==> src/rtl/ov7670_pkg.sv <==
// Shared types and constants for the OV7670 SCCB configuration path.
package ov7670_pkg;

    typedef enum logic [3:0] {
        ST_PWRUP,
        ST_FETCH,
        ST_CHECK,
        ST_ISSUE,
        ST_WAIT,
        ST_GAP,
        ST_DELAY,
        ST_DONE,
        ST_FAULT
    } cfg_state_t;

    localparam logic [15:0] ROM_END        = 16'hFFFF;
    localparam logic [15:0] ROM_DELAY      = 16'hFFF0;
    localparam logic [7:0]  REG_COM7       = 8'h12;
    localparam int unsigned COM7_RESET_BIT = 7;
    localparam logic [7:0]  OV7670_WR_ID   = 8'h42;
    localparam logic [7:0]  USR_ERR_ADDR   = 8'hFF;

    // A COM7 write with the reset bit set needs the long settle afterwards.
    function automatic logic is_com7_reset(input logic [7:0] r, input logic [7:0] v);
        return (r == REG_COM7) && v[COM7_RESET_BIT];
    endfunction

    // Full 3-phase write frame as the SCCB master shifts it out.
    function automatic logic [23:0] sccb_write_frame(input logic [7:0] r, input logic [7:0] v);
        return {OV7670_WR_ID, r, v};
    endfunction

endpackage

==> src/rtl/sccb_cfg_scheduler_if.sv <==
// Request/completion bus between the configuration scheduler and the SCCB write master.
interface sccb_cfg_scheduler_if;
    logic       m_valid;
    logic       m_ready;
    logic [7:0] m_reg;
    logic [7:0] m_val;
    logic       m_done;
    logic       m_nack;

    modport master (
        output m_valid, m_reg, m_val,
        input  m_ready, m_done, m_nack
    );

    modport slave (
        input  m_valid, m_reg, m_val,
        output m_ready, m_done, m_nack
    );
endinterface

==> src/rtl/sccb_delay_timer.sv <==
// Shared down-counter for power-up, inter-transaction gap and settle delays.
module sccb_delay_timer #(
    parameter int unsigned TMR_W = 20
) (
    input  logic             clk,
    input  logic             reset_n,
    input  logic             load,
    input  logic [TMR_W-1:0] load_val,
    output logic             expired
);

    logic [TMR_W-1:0] count;

    always_ff @(posedge clk or negedge reset_n) begin
        if (!reset_n) begin
            count <= '0;
        end else if (load) begin
            count <= load_val;
        end else if (count != '0) begin
            count <= count - TMR_W'(1);
        end
    end

    // Held high while the count sits at zero; masked in the load cycle.
    assign expired = (count == '0) && !load;

endmodule

==> src/rtl/sccb_cfg_scheduler.sv <==
// Walks the OV7670 config ROM over a shared SCCB write master with settle delays
// and NACK retries, then arbitrates runtime single-register user writes.
module sccb_cfg_scheduler
    import ov7670_pkg::*;
#(
    parameter int unsigned POWERUP_CYCLES = 100000,
    parameter int unsigned SETTLE_CYCLES  = 100000,
    parameter int unsigned GAP_CYCLES     = 1000,
    parameter int unsigned MAX_RETRY      = 3,
    parameter int unsigned TMR_W          = 20
) (
    input  logic                 clk,
    input  logic                 reset_n,
    input  logic                 start,
    output logic [7:0]           rom_addr,
    input  logic [15:0]          rom_data,
    input  logic                 usr_valid,
    output logic                 usr_ready,
    input  logic [7:0]           usr_reg,
    input  logic [7:0]           usr_val,
    sccb_cfg_scheduler_if.master m,
    output logic                 busy,
    output logic                 config_done,
    output logic                 error,
    output logic [7:0]           err_addr
);

    localparam int unsigned      RTY_W     = (MAX_RETRY < 2) ? 1 : $clog2(MAX_RETRY + 1);
    localparam logic [RTY_W-1:0] RTY_MAX   = RTY_W'(MAX_RETRY);
    localparam logic [TMR_W-1:0] LD_PWRUP  = TMR_W'(POWERUP_CYCLES - 1);
    localparam logic [TMR_W-1:0] LD_SETTLE = TMR_W'(SETTLE_CYCLES - 1);
    localparam logic [TMR_W-1:0] LD_GAP    = TMR_W'(GAP_CYCLES - 1);

    cfg_state_t       state;
    logic [RTY_W-1:0] retry;
    logic             rdy_q;
    logic             tmr_load;
    logic [TMR_W-1:0] tmr_val;
    logic             tmr_exp;

    sccb_delay_timer #(.TMR_W(TMR_W)) u_timer (
        .clk      (clk),
        .reset_n  (reset_n),
        .load     (tmr_load),
        .load_val (tmr_val),
        .expired  (tmr_exp)
    );

    // A same-cycle start takes priority over a pending user write.
    assign usr_ready = rdy_q & ~start;

    // config_done doubles as the phase flag: once set, transactions are user writes.
    always_ff @(posedge clk or negedge reset_n) begin
        if (!reset_n) begin
            state       <= ST_PWRUP;
            rom_addr    <= '0;
            m.m_valid   <= 1'b0;
            m.m_reg     <= '0;
            m.m_val     <= '0;
            busy        <= 1'b0;
            config_done <= 1'b0;
            error       <= 1'b0;
            err_addr    <= '0;
            rdy_q       <= 1'b0;
            retry       <= '0;
            tmr_load    <= 1'b1;
            tmr_val     <= LD_PWRUP;
        end else begin
            tmr_load <= 1'b0;
            if (start && (state == ST_DONE || state == ST_FAULT)) begin
                config_done <= 1'b0;
                error       <= 1'b0;
                retry       <= '0;
                rom_addr    <= '0;
                busy        <= 1'b1;
                rdy_q       <= 1'b0;
                state       <= ST_FETCH;
            end else begin
                case (state)
                    ST_PWRUP: begin
                        busy <= 1'b1;
                        if (tmr_exp) state <= ST_FETCH;
                    end
                    ST_FETCH: state <= ST_CHECK;
                    ST_CHECK: begin
                        if (rom_data == ROM_END) begin
                            config_done <= 1'b1;
                            busy        <= 1'b0;
                            rdy_q       <= 1'b1;
                            state       <= ST_DONE;
                        end else if (rom_data == ROM_DELAY) begin
                            if (rom_addr == '1) begin
                                error    <= 1'b1;
                                err_addr <= USR_ERR_ADDR;
                                busy     <= 1'b0;
                                state    <= ST_FAULT;
                            end else begin
                                rom_addr <= rom_addr + 8'd1;
                                tmr_load <= 1'b1;
                                tmr_val  <= LD_SETTLE;
                                state    <= ST_DELAY;
                            end
                        end else begin
                            m.m_reg   <= rom_data[15:8];
                            m.m_val   <= rom_data[7:0];
                            m.m_valid <= 1'b1;
                            state     <= ST_ISSUE;
                        end
                    end
                    ST_ISSUE: begin
                        if (m.m_ready) begin
                            m.m_valid <= 1'b0;
                            state     <= ST_WAIT;
                        end
                    end
                    ST_WAIT: begin
                        if (m.m_done) begin
                            if (!m.m_nack) begin
                                retry <= '0;
                                if (!config_done && rom_addr == '1) begin
                                    // Acked the last address with no terminator: the ROM ran off its end.
                                    error    <= 1'b1;
                                    err_addr <= USR_ERR_ADDR;
                                    busy     <= 1'b0;
                                    state    <= ST_FAULT;
                                end else begin
                                    if (!config_done) rom_addr <= rom_addr + 8'd1;
                                    tmr_load <= 1'b1;
                                    if (is_com7_reset(m.m_reg, m.m_val)) begin
                                        tmr_val <= LD_SETTLE;
                                        state   <= ST_DELAY;
                                    end else begin
                                        tmr_val <= LD_GAP;
                                        state   <= ST_GAP;
                                    end
                                end
                            end else if (retry < RTY_MAX) begin
                                retry    <= retry + RTY_W'(1);
                                tmr_load <= 1'b1;
                                tmr_val  <= LD_GAP;
                                state    <= ST_GAP;
                            end else begin
                                retry <= '0;
                                error <= 1'b1;
                                busy  <= 1'b0;
                                if (config_done) begin
                                    err_addr <= USR_ERR_ADDR;
                                    rdy_q    <= 1'b1;
                                    state    <= ST_DONE;
                                end else begin
                                    err_addr <= rom_addr;
                                    state    <= ST_FAULT;
                                end
                            end
                        end
                    end
                    ST_GAP: begin
                        if (tmr_exp) begin
                            if (!config_done) begin
                                state <= ST_FETCH;
                            end else if (retry != '0) begin
                                m.m_valid <= 1'b1;
                                state     <= ST_ISSUE;
                            end else begin
                                busy  <= 1'b0;
                                rdy_q <= 1'b1;
                                state <= ST_DONE;
                            end
                        end
                    end
                    ST_DELAY: begin
                        if (tmr_exp) begin
                            if (config_done) begin
                                busy  <= 1'b0;
                                rdy_q <= 1'b1;
                                state <= ST_DONE;
                            end else begin
                                state <= ST_FETCH;
                            end
                        end
                    end
                    ST_DONE: begin
                        if (usr_valid && rdy_q) begin
                            m.m_reg   <= usr_reg;
                            m.m_val   <= usr_val;
                            m.m_valid <= 1'b1;
                            rdy_q     <= 1'b0;
                            busy      <= 1'b1;
                            state     <= ST_ISSUE;
                        end
                    end
                    ST_FAULT: state <= ST_FAULT;
                    default: begin
                        busy  <= 1'b0;
                        rdy_q <= 1'b0;
                        state <= ST_FAULT;
                    end
                endcase
            end
        end
    end

endmodule

==> src/flat_wrapper.sv <==
// flat-port wrapper written by rule: the top's interface ports become plain ports
module sccb_cfg_scheduler_flat import ov7670_pkg::*;
#(
    parameter int unsigned POWERUP_CYCLES = 100000,
    parameter int unsigned SETTLE_CYCLES  = 100000,
    parameter int unsigned GAP_CYCLES     = 1000,
    parameter int unsigned MAX_RETRY      = 3,
    parameter int unsigned TMR_W          = 20
)
  (clk, reset_n, start, rom_addr, rom_data, usr_valid, usr_ready, usr_reg, usr_val, busy, config_done, error, err_addr, m_m_valid, m_m_reg, m_m_val, m_m_ready, m_m_done, m_m_nack);
  sccb_cfg_scheduler_if m_i ();
  input  logic clk;
  input  logic reset_n;
  input  logic start;
  output logic [7:0] rom_addr;
  input  logic [15:0] rom_data;
  input  logic usr_valid;
  output logic usr_ready;
  input  logic [7:0] usr_reg;
  input  logic [7:0] usr_val;
  output logic busy;
  output logic config_done;
  output logic error;
  output logic [7:0] err_addr;
  output wire logic [$bits(m_i.m_valid)-1:0] m_m_valid;
  output wire logic [$bits(m_i.m_reg)-1:0] m_m_reg;
  output wire logic [$bits(m_i.m_val)-1:0] m_m_val;
  input wire logic [$bits(m_i.m_ready)-1:0] m_m_ready;
  input wire logic [$bits(m_i.m_done)-1:0] m_m_done;
  input wire logic [$bits(m_i.m_nack)-1:0] m_m_nack;
  assign m_m_valid = m_i.m_valid;
  assign m_m_reg = m_i.m_reg;
  assign m_m_val = m_i.m_val;
  assign m_i.m_ready = m_m_ready;
  assign m_i.m_done = m_m_done;
  assign m_i.m_nack = m_m_nack;
  sccb_cfg_scheduler #(.POWERUP_CYCLES(POWERUP_CYCLES), .SETTLE_CYCLES(SETTLE_CYCLES), .GAP_CYCLES(GAP_CYCLES), .MAX_RETRY(MAX_RETRY), .TMR_W(TMR_W)) u_core (.clk(clk), .reset_n(reset_n), .start(start), .rom_addr(rom_addr), .rom_data(rom_data), .usr_valid(usr_valid), .usr_ready(usr_ready), .usr_reg(usr_reg), .usr_val(usr_val), .m(m_i), .busy(busy), .config_done(config_done), .error(error), .err_addr(err_addr));
endmodule
==> config.mk <==
export PLATFORM = asap7
export DESIGN_NAME = sccb_cfg_scheduler_flat
export DESIGN_NICKNAME = d
export VERILOG_FILES = /design/src/rtl/ov7670_pkg.sv /design/src/rtl/sccb_cfg_scheduler_if.sv /design/src/rtl/sccb_delay_timer.sv /design/src/rtl/sccb_cfg_scheduler.sv /design/src/flat_wrapper.sv
export SDC_FILE = /design/constraint.sdc
export NUM_CORES = 1
export LEC_CHECK = 0
export BUFFER_PORTS_ARGS = -buffer_cell BUFx2_ASAP7_75t_R
export CORE_ASPECT_RATIO = 1.5
export CORE_MARGIN = 2
export CORE_UTILIZATION = 45
export CORNER = BC
export CTS_CLUSTER_SIZE = 16
export DETAILED_ROUTE_END_ITERATION = 6
export GPL_TIMING_DRIVEN = 0
export HOLD_SLACK_MARGIN = 2.0
export PLACE_DENSITY = 0.74
export SYNTH_ARGS = -nofsm -noshare
export SYNTH_HDL_FRONTEND = slang
export SYNTH_SLANG_ARGS = --single-unit
==> constraint.sdc <==
# times in ps, capacitances in fF
create_clock -name clk -period 325 [get_ports clk]
set_input_delay 65 -clock clk [delete_from_list [all_inputs] [get_ports clk]]
set_output_delay 65 -clock clk [all_outputs]
set_load 0.5 [all_outputs]
Yosys cells after proc, flatten, opt, wreduce, memory -nomap -nowiden. Cells that the tools add are included.

Reduce and logical (&&, ||, !) cells: 34. Bitwise logic cells: 3. $lt $le $gt $ge: 1. Add/sub/neg operators: 3. Multiplexer cells: 115. Equal/unequal tests: 52.

Operators by type and width (count): $mux 20 (9); $mux 8 (22); $pmux 8 s2 (4); $mux 4 (15); $mux 1 (49); $pmux 20 s2 (1); $ne 3x2->1 const B (11); $eq 16x16->1 const B (2); $pmux 4 s8 (1); $ne 3x1->1 const B (8); $reduce_and 8->1 (3); $logic_not 20->1 (1); $reduce_bool 20->1 (1); $sub 20x1->20 const B (1); $mux 17 (1); $eq 4x3->1 const B (4); $reduce_bool 2->1 (8); $ne 2x1->1 const B (7); $mux 2 (6); $ne 2x2->1 const B (6); $ne 3x3->1 const B (4); $reduce_and 12->1 (1); $reduce_and 10->1 (1); $reduce_and 9->1 (1); 30 further kinds (41).

Bits in registers: 84. Output and inout bits: 37.

Depth between registers and ports, before layout. Gate-level depths: netlist (run 1).

Depth after elaboration: 8. Depth in mapped cells: 10. Gate-level depth less buffers: 6.

Hierarchy. A second synthesis (run 1) with hierarchy kept.

Cells, all modules: 470. Area, all modules: 64.225 µm².

By module, submodules not included: sccb_cfg_scheduler (area each 44.994 µm², times used 1, cells each 346, seq. area each 17.438 µm²); sccb_delay_timer (area each 19.231 µm², times used 1, cells each 124, seq. area each 7.582 µm²).

Least setup slack after synthesis (run 1). Ideal clock, no wire load.

Path type: input port to flip-flop. From: input rom_data[15]. To: register, netlist name u_core.m.m_reg[4]. Path buffers: 3. Setup slack: 81.6 ps. Data required time: 310.3 ps. Cell stages on the path: 8. Arrival time: 228.8 ps. Cells stage by stage: AND4x1 > AND5x2 > AND3x1 > BUFx2 > OR5x1 > BUFx6f > BUFx3 > OA21x2.

Word-level cells in the longest chain between the ends: 3. Elaborated cells between the ends (all ways): 5. Those cells by class: eq/ne (4); reduce/logical (1).

RTL lines: start, declared (RTL line flat_wrapper.sv:16) `input logic [15:0] rom_data;`; $eq 16x16->1, on equally long branches (RTL line sccb_cfg_scheduler.sv:91, sccb_cfg_scheduler.sv:86); $ne 2x2->1 (no source line); $reduce_and 5->1 (no source line) *.

Every way passes the cells marked *; elsewhere a longest branch is shown, timed or not. A chain may end at the register's enable or synchronous reset.

Worst setup path after layout (run 1).
From: register u_core.state[1]. To: register, netlist name u_core.m.m_reg[4].

Word-level cells in the longest chain between the ends: 5. Elaborated cells between the ends (all ways): 12. Those cells by class: eq/ne (6); mux (1); bitwise (1); reduce/logical (4).

RTL lines: start, declared (RTL line sccb_cfg_scheduler.sv:34) `cfg_state_t state;`; start signal, assigned (RTL line sccb_cfg_scheduler.sv:55) `state <= ST_PWRUP;`; start signal, assigned (RTL line sccb_cfg_scheduler.sv:77) `state <= ST_FETCH;`; start signal, assigned (RTL line sccb_cfg_scheduler.sv:82) `if (tmr_exp) state <= ST_FETCH;`; $eq 4x3->1 / $eq 4x4->1 (equally long branches) (RTL line sccb_cfg_scheduler.sv:70, sccb_cfg_scheduler.sv:79); $logic_or 1x1->1 (RTL line sccb_cfg_scheduler.sv:70) `if (start && (state == ST_DONE || state == ST_FAULT)) begin`; $logic_and 1x1->1 (RTL line sccb_cfg_scheduler.sv:70); $not 1->1 (no source line); $reduce_and 5->1 (no source line).

Parallel ways exist; a longest one is shown, timed or not.

==> flow_summary.ini, run 1 <==
[outcome]
status = complete, no violations

[synth]
yosys.area.top_type = DFFASRHQNx1
yosysSeqAreaShare_pct = 41.0
synth.top_cell.area_share_pct = 41.0
synth_ff_type = DFFASRHQNx1
synthTopCellsByArea = DFFASRHQNx1, OA21x2, AO21x1
synth.most_common_cell = DFFASRHQNx1
syn-instance-count = 444
syn_area_um2 = 61.1
avgSynthCellArea_um2 = 0.138
ys_async_sr_fraction_pct = 100
ys_types = 40
synth_common_cells = DFFASRHQNx1, INVx1, AO21x1
ys_warn_count = 1
ys_seq_elements = 66

[critical_path]
start_kind = flip-flop
end_kind = flip-flop
critPathBufInv = 3
arrival_ps = 290
cp_max_fo = 10
cp.required_ps = 357
max_stage_delay_ps = 55
path_cells = BUFx2, OR4x1, AND2x2, OR5x1, BUFx6f, BUFx12f, NAND2x1, OA21x2
crit_slowest_cell = DFFASRHQNx1
worstSetupPathType = flip-flop to flip-flop
crit_family = simple AND/OR/NAND/NOR gates

[floorplanning]
initial_core_util_pct = 46.0
fp-row-count = 52
core_region_area_um2 = 133
dieArea_um2 = 247
die_x_um = 13.5
io_pins = 76
die_h_um = 18.3

[layout]
drive_gt1_share_pct = 36.7
insertedDiodeCount = 0
layout.nets = 632
largest_reg_flops = 20
fin_util_pct = 55.8
stdcell_count = 701
top_register = u_core.u_timer.count
postLayoutCellArea_um2 = 74.1
areaGrowthSynthToFinish_pct = 21.2
fillers = 761

[placement]
dpl_cell_area_um2 = 72.3
place_inst = 686
post-dp-hpwl_um = 1120
portBuffers = 73
gp_congestion = 0.579

[global_routing]
grt.overflow.total = 0
track_usage_pct = 6.99
grt_max_degree = 67
grt_pass1_vias = 4513
grt_pass1_wl_um = 2260

[routing]
ant_nets = 0
first_iter_violations = 170
drc = 0
routed_wl_um = 1400
drt-wirelength-per-cell_um = 1.99
dr_total_vias = 4602
via_per_inst = 6.56
drtPass1Iterations = 4

[timing]
relSlewSlack_pct = 28.1
slew_viol_final = 0
fin_skew_ps = 3.34
hold_viol_final = 0
fmax_ghz = 3.89
rsz0062_at_grt = no
tightest_slew_ps = 230
setup-violations-final = 0
fin_crit_sh_pct = 79.2
fin_crit_ps = 257
tns_ps = 0

[clocking]
clock-sinks = 66
clk_pin_slew_worst_paths_ps = 17
cts_resized = 0
htree_levels = 3
cts_tree = done
postCtsSetupBuffers = 0
holdBufCountCts = 0
clock_path_buffers = 2
clockRootBuffer = BUFx4
worstSkewPairLatency_ps = 47
cts_buffers = 9

[power]
leakagePower_nw = 41.2
power_density_mw_per_mm2 = 24100
peakVddDrop_mv = 4.97

[min_path]
min_path_type = flip-flop to flip-flop

[run]
max-cap-violations = 0
[worst reg2reg max path, delay by kind of cell (launching register included)]
family	cells	stage delay, ps
buf+inv	3	68
flops	1	55
compound gates	1	17
simple gates	4	104
[area by class of cell]
cell class / instances / area (µm²) / area share (%)
clock buffer: 14 / 1.71 / 2.30
multi-input combinational: 300 / 31.1 / 42.0
tie: 66 / 2.89 / 3.90
clock inverter: 1 / 0.0729 / 0.0984
timing repair buffer: 73 / 5.32 / 7.19
inverter: 51 / 2.27 / 3.07
buffer: 26 / 2.65 / 3.58
tap: 104 / 3.03 / 4.09
sequential: 66 / 25.0 / 33.8
[per-layer routing]
metal  up-vias  global-route usage, %  share of wire [%]  wire (µm)
M1        1768                      -                  -          -
M5           0                   1.81                2.6         36
M4          44                   4.17                 12        174
M6           0                      0                  0          0
M7           -                      0                  0          0
M3         271                   15.4                 54        760
M2        2519                   12.5                 30        426
[power breakdown]
group          internal, W  switching, W  leakage [nW]
clock network     0.000130      0.000108          1.43
registers         0.000474      0.000130          7.71
logic             0.000508      0.000435          32.1
total              0.00111      0.000673          41.2
[per-stage QoR]
stage               hold slack [ps]  total power [W]  setup WS [ps]
floorplan                      35.8          0.00137           81.6
global route                   40.5          0.00185           61.0
global placement               37.3          0.00154           58.0
finish                         38.8          0.00179           67.6
detailed placement             39.2          0.00156           57.4
CTS                            39.2          0.00179           68.1
[path summary, 6_finish.rpt]
kind                                                       from                              endpoint  slack, ps  depth (start not counted)
min                        u_core.u_timer.count[19]$_DFFE_PN0P_  u_core.u_timer.count[19]$_DFFE_PN0P_         39                          1
max                                 u_core.state[1]$_DFFE_PN0P_         u_core.m.m_reg[4]$_DFFE_PN0P_         68                          8
max reg2reg                         u_core.state[1]$_DFFE_PN0P_         u_core.m.m_reg[4]$_DFFE_PN0P_         68                          8
min in group asynchronous                               reset_n        u_core.err_addr[3]$_DFFE_PN0P_         60                          1
max in group asynchronous                               reset_n             u_core.tmr_load$_DFF_PN1_        182                          1
min reg2reg                u_core.u_timer.count[19]$_DFFE_PN0P_  u_core.u_timer.count[19]$_DFFE_PN0P_         39                          1
[cells in the final DEF (no fill, tap or decap), types with 6 or more instances in the layout]
cell type / instances
NOR2x1: 14
AND2x2: 32
BUFx4: 9
BUFx3: 6
BUFx2: 89
AND4x1: 23
OAI21x1: 6
OA211x2: 8
OR3x1: 12
OR4x1: 9
OA21x2: 36
AND3x1: 28
NAND2x1: 30
TIEHIx1: 66
DFFASRHQNx1: 66
AOI21x1: 18
INVx1: 49
XNOR2x2: 11
AO21x1: 37
[cells by family after synthesis]
group | Yosys count | synth area share, %
DFF | 66 | 41.0
other | 1 | 0.0716
and+or+nand+nor | 167 | 26.0
AOI/OAI and AO/OA | 120 | 21.5
buffers and inverters | 77 | 8.07
xor gates and xnor gates | 13 | 3.41
No activity file was read; power rests on OpenSTA's default activity.
==> run 2: changes to the inputs <==
--- a/config.mk
+++ b/config.mk
@@ -14,7 +14,7 @@
 export DETAILED_ROUTE_END_ITERATION = 6
 export GPL_TIMING_DRIVEN = 0
 export HOLD_SLACK_MARGIN = 2.0
-export PLACE_DENSITY = 0.74
+export PLACE_DENSITY = 0.77
 export SYNTH_ARGS = -nofsm -noshare
 export SYNTH_HDL_FRONTEND = slang
 export SYNTH_SLANG_ARGS = --single-unit
==> constraint.sdc (replaced) <==
# times in ps, capacitances in fF
create_clock -name clk -period 236 [get_ports clk]
set_input_delay 47.2 -clock clk [delete_from_list [all_inputs] [get_ports clk]]
set_output_delay 47.2 -clock clk [all_outputs]
set_load 0.5 [all_outputs]
==> run 2 against run 1 <==
Against the previous run:
- sequential cell count unchanged
- combinational power up 56%
- critical endpoint is now u_core.m.m_val[3]$_DFFE_PN0P_
- utilization up 2.4 points
- sequential power up 37%
==> flow_summary.ini, run 2 (same netlist as run 1, synthesis figures left out) <==
[floorplanning]
core_region_area_um2 = 133
die_h_um = 18.3
io_pins = 76
die_x_um = 13.5
dieArea_um2 = 247
fp-row-count = 52
initial_core_util_pct = 46.0

[layout]
fillers = 740
insertedDiodeCount = 0
final_common_cell = BUFx2
top_register = u_core.u_timer.count
layout_common_cells = BUFx2, DFFASRHQNx1, TIEHIx1
areaGrowthSynthToFinish_pct = 26.5
fin_util_pct = 58.3
largest_reg_flops = 20
drive_gt1_share_pct = 41.4
layout.nets = 659

[critical_path]
path_cells = BUFx3, INVx2, AND4x1, AND3x1, BUFx3, OR5x1, BUFx6f, BUFx12f, NAND2x1, OA21x2
worstSetupPathType = flip-flop to flip-flop
rrSetupSlack_ps = 0.8
critPathBufInv = 5
max_stage_delay_ps = 52
cp.required_ps = 270
start_kind = flip-flop
cp_max_fo = 10
end_kind = flip-flop
crit_slowest_cell = DFFASRHQNx1
arrival_ps = 269
path_common_cell = BUFx3
crit_family = buffers and inverters

[routing]
ant_nets = 0
wl_m2_um = 429
drt-wirelength-per-cell_um = 1.98
drc = 0
routed_wl_um = 1440
dr_total_vias = 4803
dr_wl_m3_um = 777
m4_length_um = 186
first_iter_violations = 126
drtPass1Iterations = 4
via_per_inst = 6.59

[power]
peakVddDrop_mv = 7.17
p_sw_share_pct = 38.3
pwr-share-clk_pct = 12.2
power_density_mw_per_mm2 = 33800
p_sw_w = 0.000999
leakagePower_nw = 44.9
power_frac_seq_pct = 31.6
internal_power_w = 0.00161
comb_power_share_pct = 56.1

[clocking]
htree_levels = 3
worstSkewPairLatency_ps = 47
clock-sinks = 66
clock_path_buffers = 2
clk_pin_slew_worst_paths_ps = 18
clockRootBuffer = BUFx4
cts_tree = done
cts_buffers = 9

[timing]
relSlewSlack_pct = 20.8
tns_ps = 0
fin_crit_sh_pct = 99.7
rsz0062_at_grt = yes
fin_crit_ps = 235
tightest_slew_ps = 253
fmax_ghz = 4.25
slew_viol_final = 0
setup-violations-final = 0
fin_skew_ps = 2.89
hold_viol_final = 0

[run]
max-cap-violations = 0

[placement]
post-dp-hpwl_um = 1100
portBuffers = 73
gp_congestion = 0.595

[global_routing]
grt_max_degree = 67
track_usage_pct = 7.01
grt.overflow.total = 0
grt_pass1_wl_um = 2260
grt_pass1_vias = 4504

[min_path]
min_path_type = primary input to flip-flop

[outcome]
status = complete, no violations
run 2: cell types whose count changed in the layout (fill, tap and decap cells not counted), sizes merged:
cell	delta
INV	+4
BUF	+24
run 2: layer usage:
metal | share of wire, % | track usage [%]
M2 | 30 | 12.1
M3 | 54 | 15.7
M4 | 13 | 4.11
M5 | 3.5 | 2.04
M6 | 0 | 0
M7 | 0 | 0
run 2: worst reg2reg max path, stage delays in order (launching register included):
cell	delay, ps
DFFASRHQNx1	52
BUFx3	20
INVx2	9
AND4x1	15
AND3x1	13
BUFx3	18
OR5x1	31
BUFx6f	18
BUFx12f	17
NAND2x1	13
OA21x2	17
run 2: area by class of cell:
class	count	area (µm²)	share of cell area [%]
tap	104	3.03	3.92
sequential	66	25.0	32.4
buffer	25	2.74	3.55
clock buffer	11	1.33	1.72
multi-input combinational	300	31.6	40.9
clock inverter	5	0.437	0.566
timing repair buffer	101	7.92	10.2
tie	66	2.89	3.74
inverter	51	2.30	2.98
run 2: path summary, 6_finish.rpt:
| check | start | end | depth (start not counted) |
|---|---|---|---|
| hold / removal | usr_val[0] | u_core.m.m_val[0]$_DFFE_PN0P_ | 3 |
| max in group asynchronous | reset_n | u_core.tmr_val[15]$_DFFE_PN1P_ | 1 |
| setup / recovery | u_core.state[1]$_DFFE_PN0P_ | u_core.m.m_val[3]$_DFFE_PN0P_ | 10 |
| setup reg to reg | u_core.state[1]$_DFFE_PN0P_ | u_core.m.m_val[3]$_DFFE_PN0P_ | 10 |
| hold reg to reg | u_core.u_timer.count[19]$_DFFE_PN0P_ | u_core.u_timer.count[19]$_DFFE_PN0P_ | 1 |
| min in group asynchronous | reset_n | u_core.err_addr[3]$_DFFE_PN0P_ | 1 |
run 2: repair_timing:
action                                  4_1_cts  5_1_grt
setup buffers                                12       15
pin swaps                                     4        4
cloned                                        0        1
endpoints found under the setup margin       28       28
endpoints found under the hold margin         0        0
gates resized for setup                       5       15
hold buffers                                  0        0
run 2: power groups by stage:
stage               logic, W  clock network [W]  registers (W)
floorplan            0.00107                  0       0.000816
global placement     0.00129                  0       0.000837
detailed placement   0.00130                  0       0.000843
CTS                  0.00138           0.000322       0.000821
global route         0.00153           0.000334       0.000837
finish               0.00147           0.000320       0.000825
run 2: per-stage QoR:
step | total power [W] | hold WS (ps) | cells | setup slack (ps) | instance area [µm²]
final | 0.00261 | 26.0 | 729 | 0.817 | 77.3
after global routing | 0.00270 | 24.4 | 729 | -3.25 | 77.3
after CTS | 0.00253 | 24.9 | 714 | 0.108 | 75.3
after detailed placement | 0.00214 | 38.1 | 686 | -13.7 | 72.3
after global placement | 0.00213 | 37.7 | 686 | -13.8 | 72.3
after floorplan | 0.00188 | 21.4 | 509 | 1.60 | 63.9
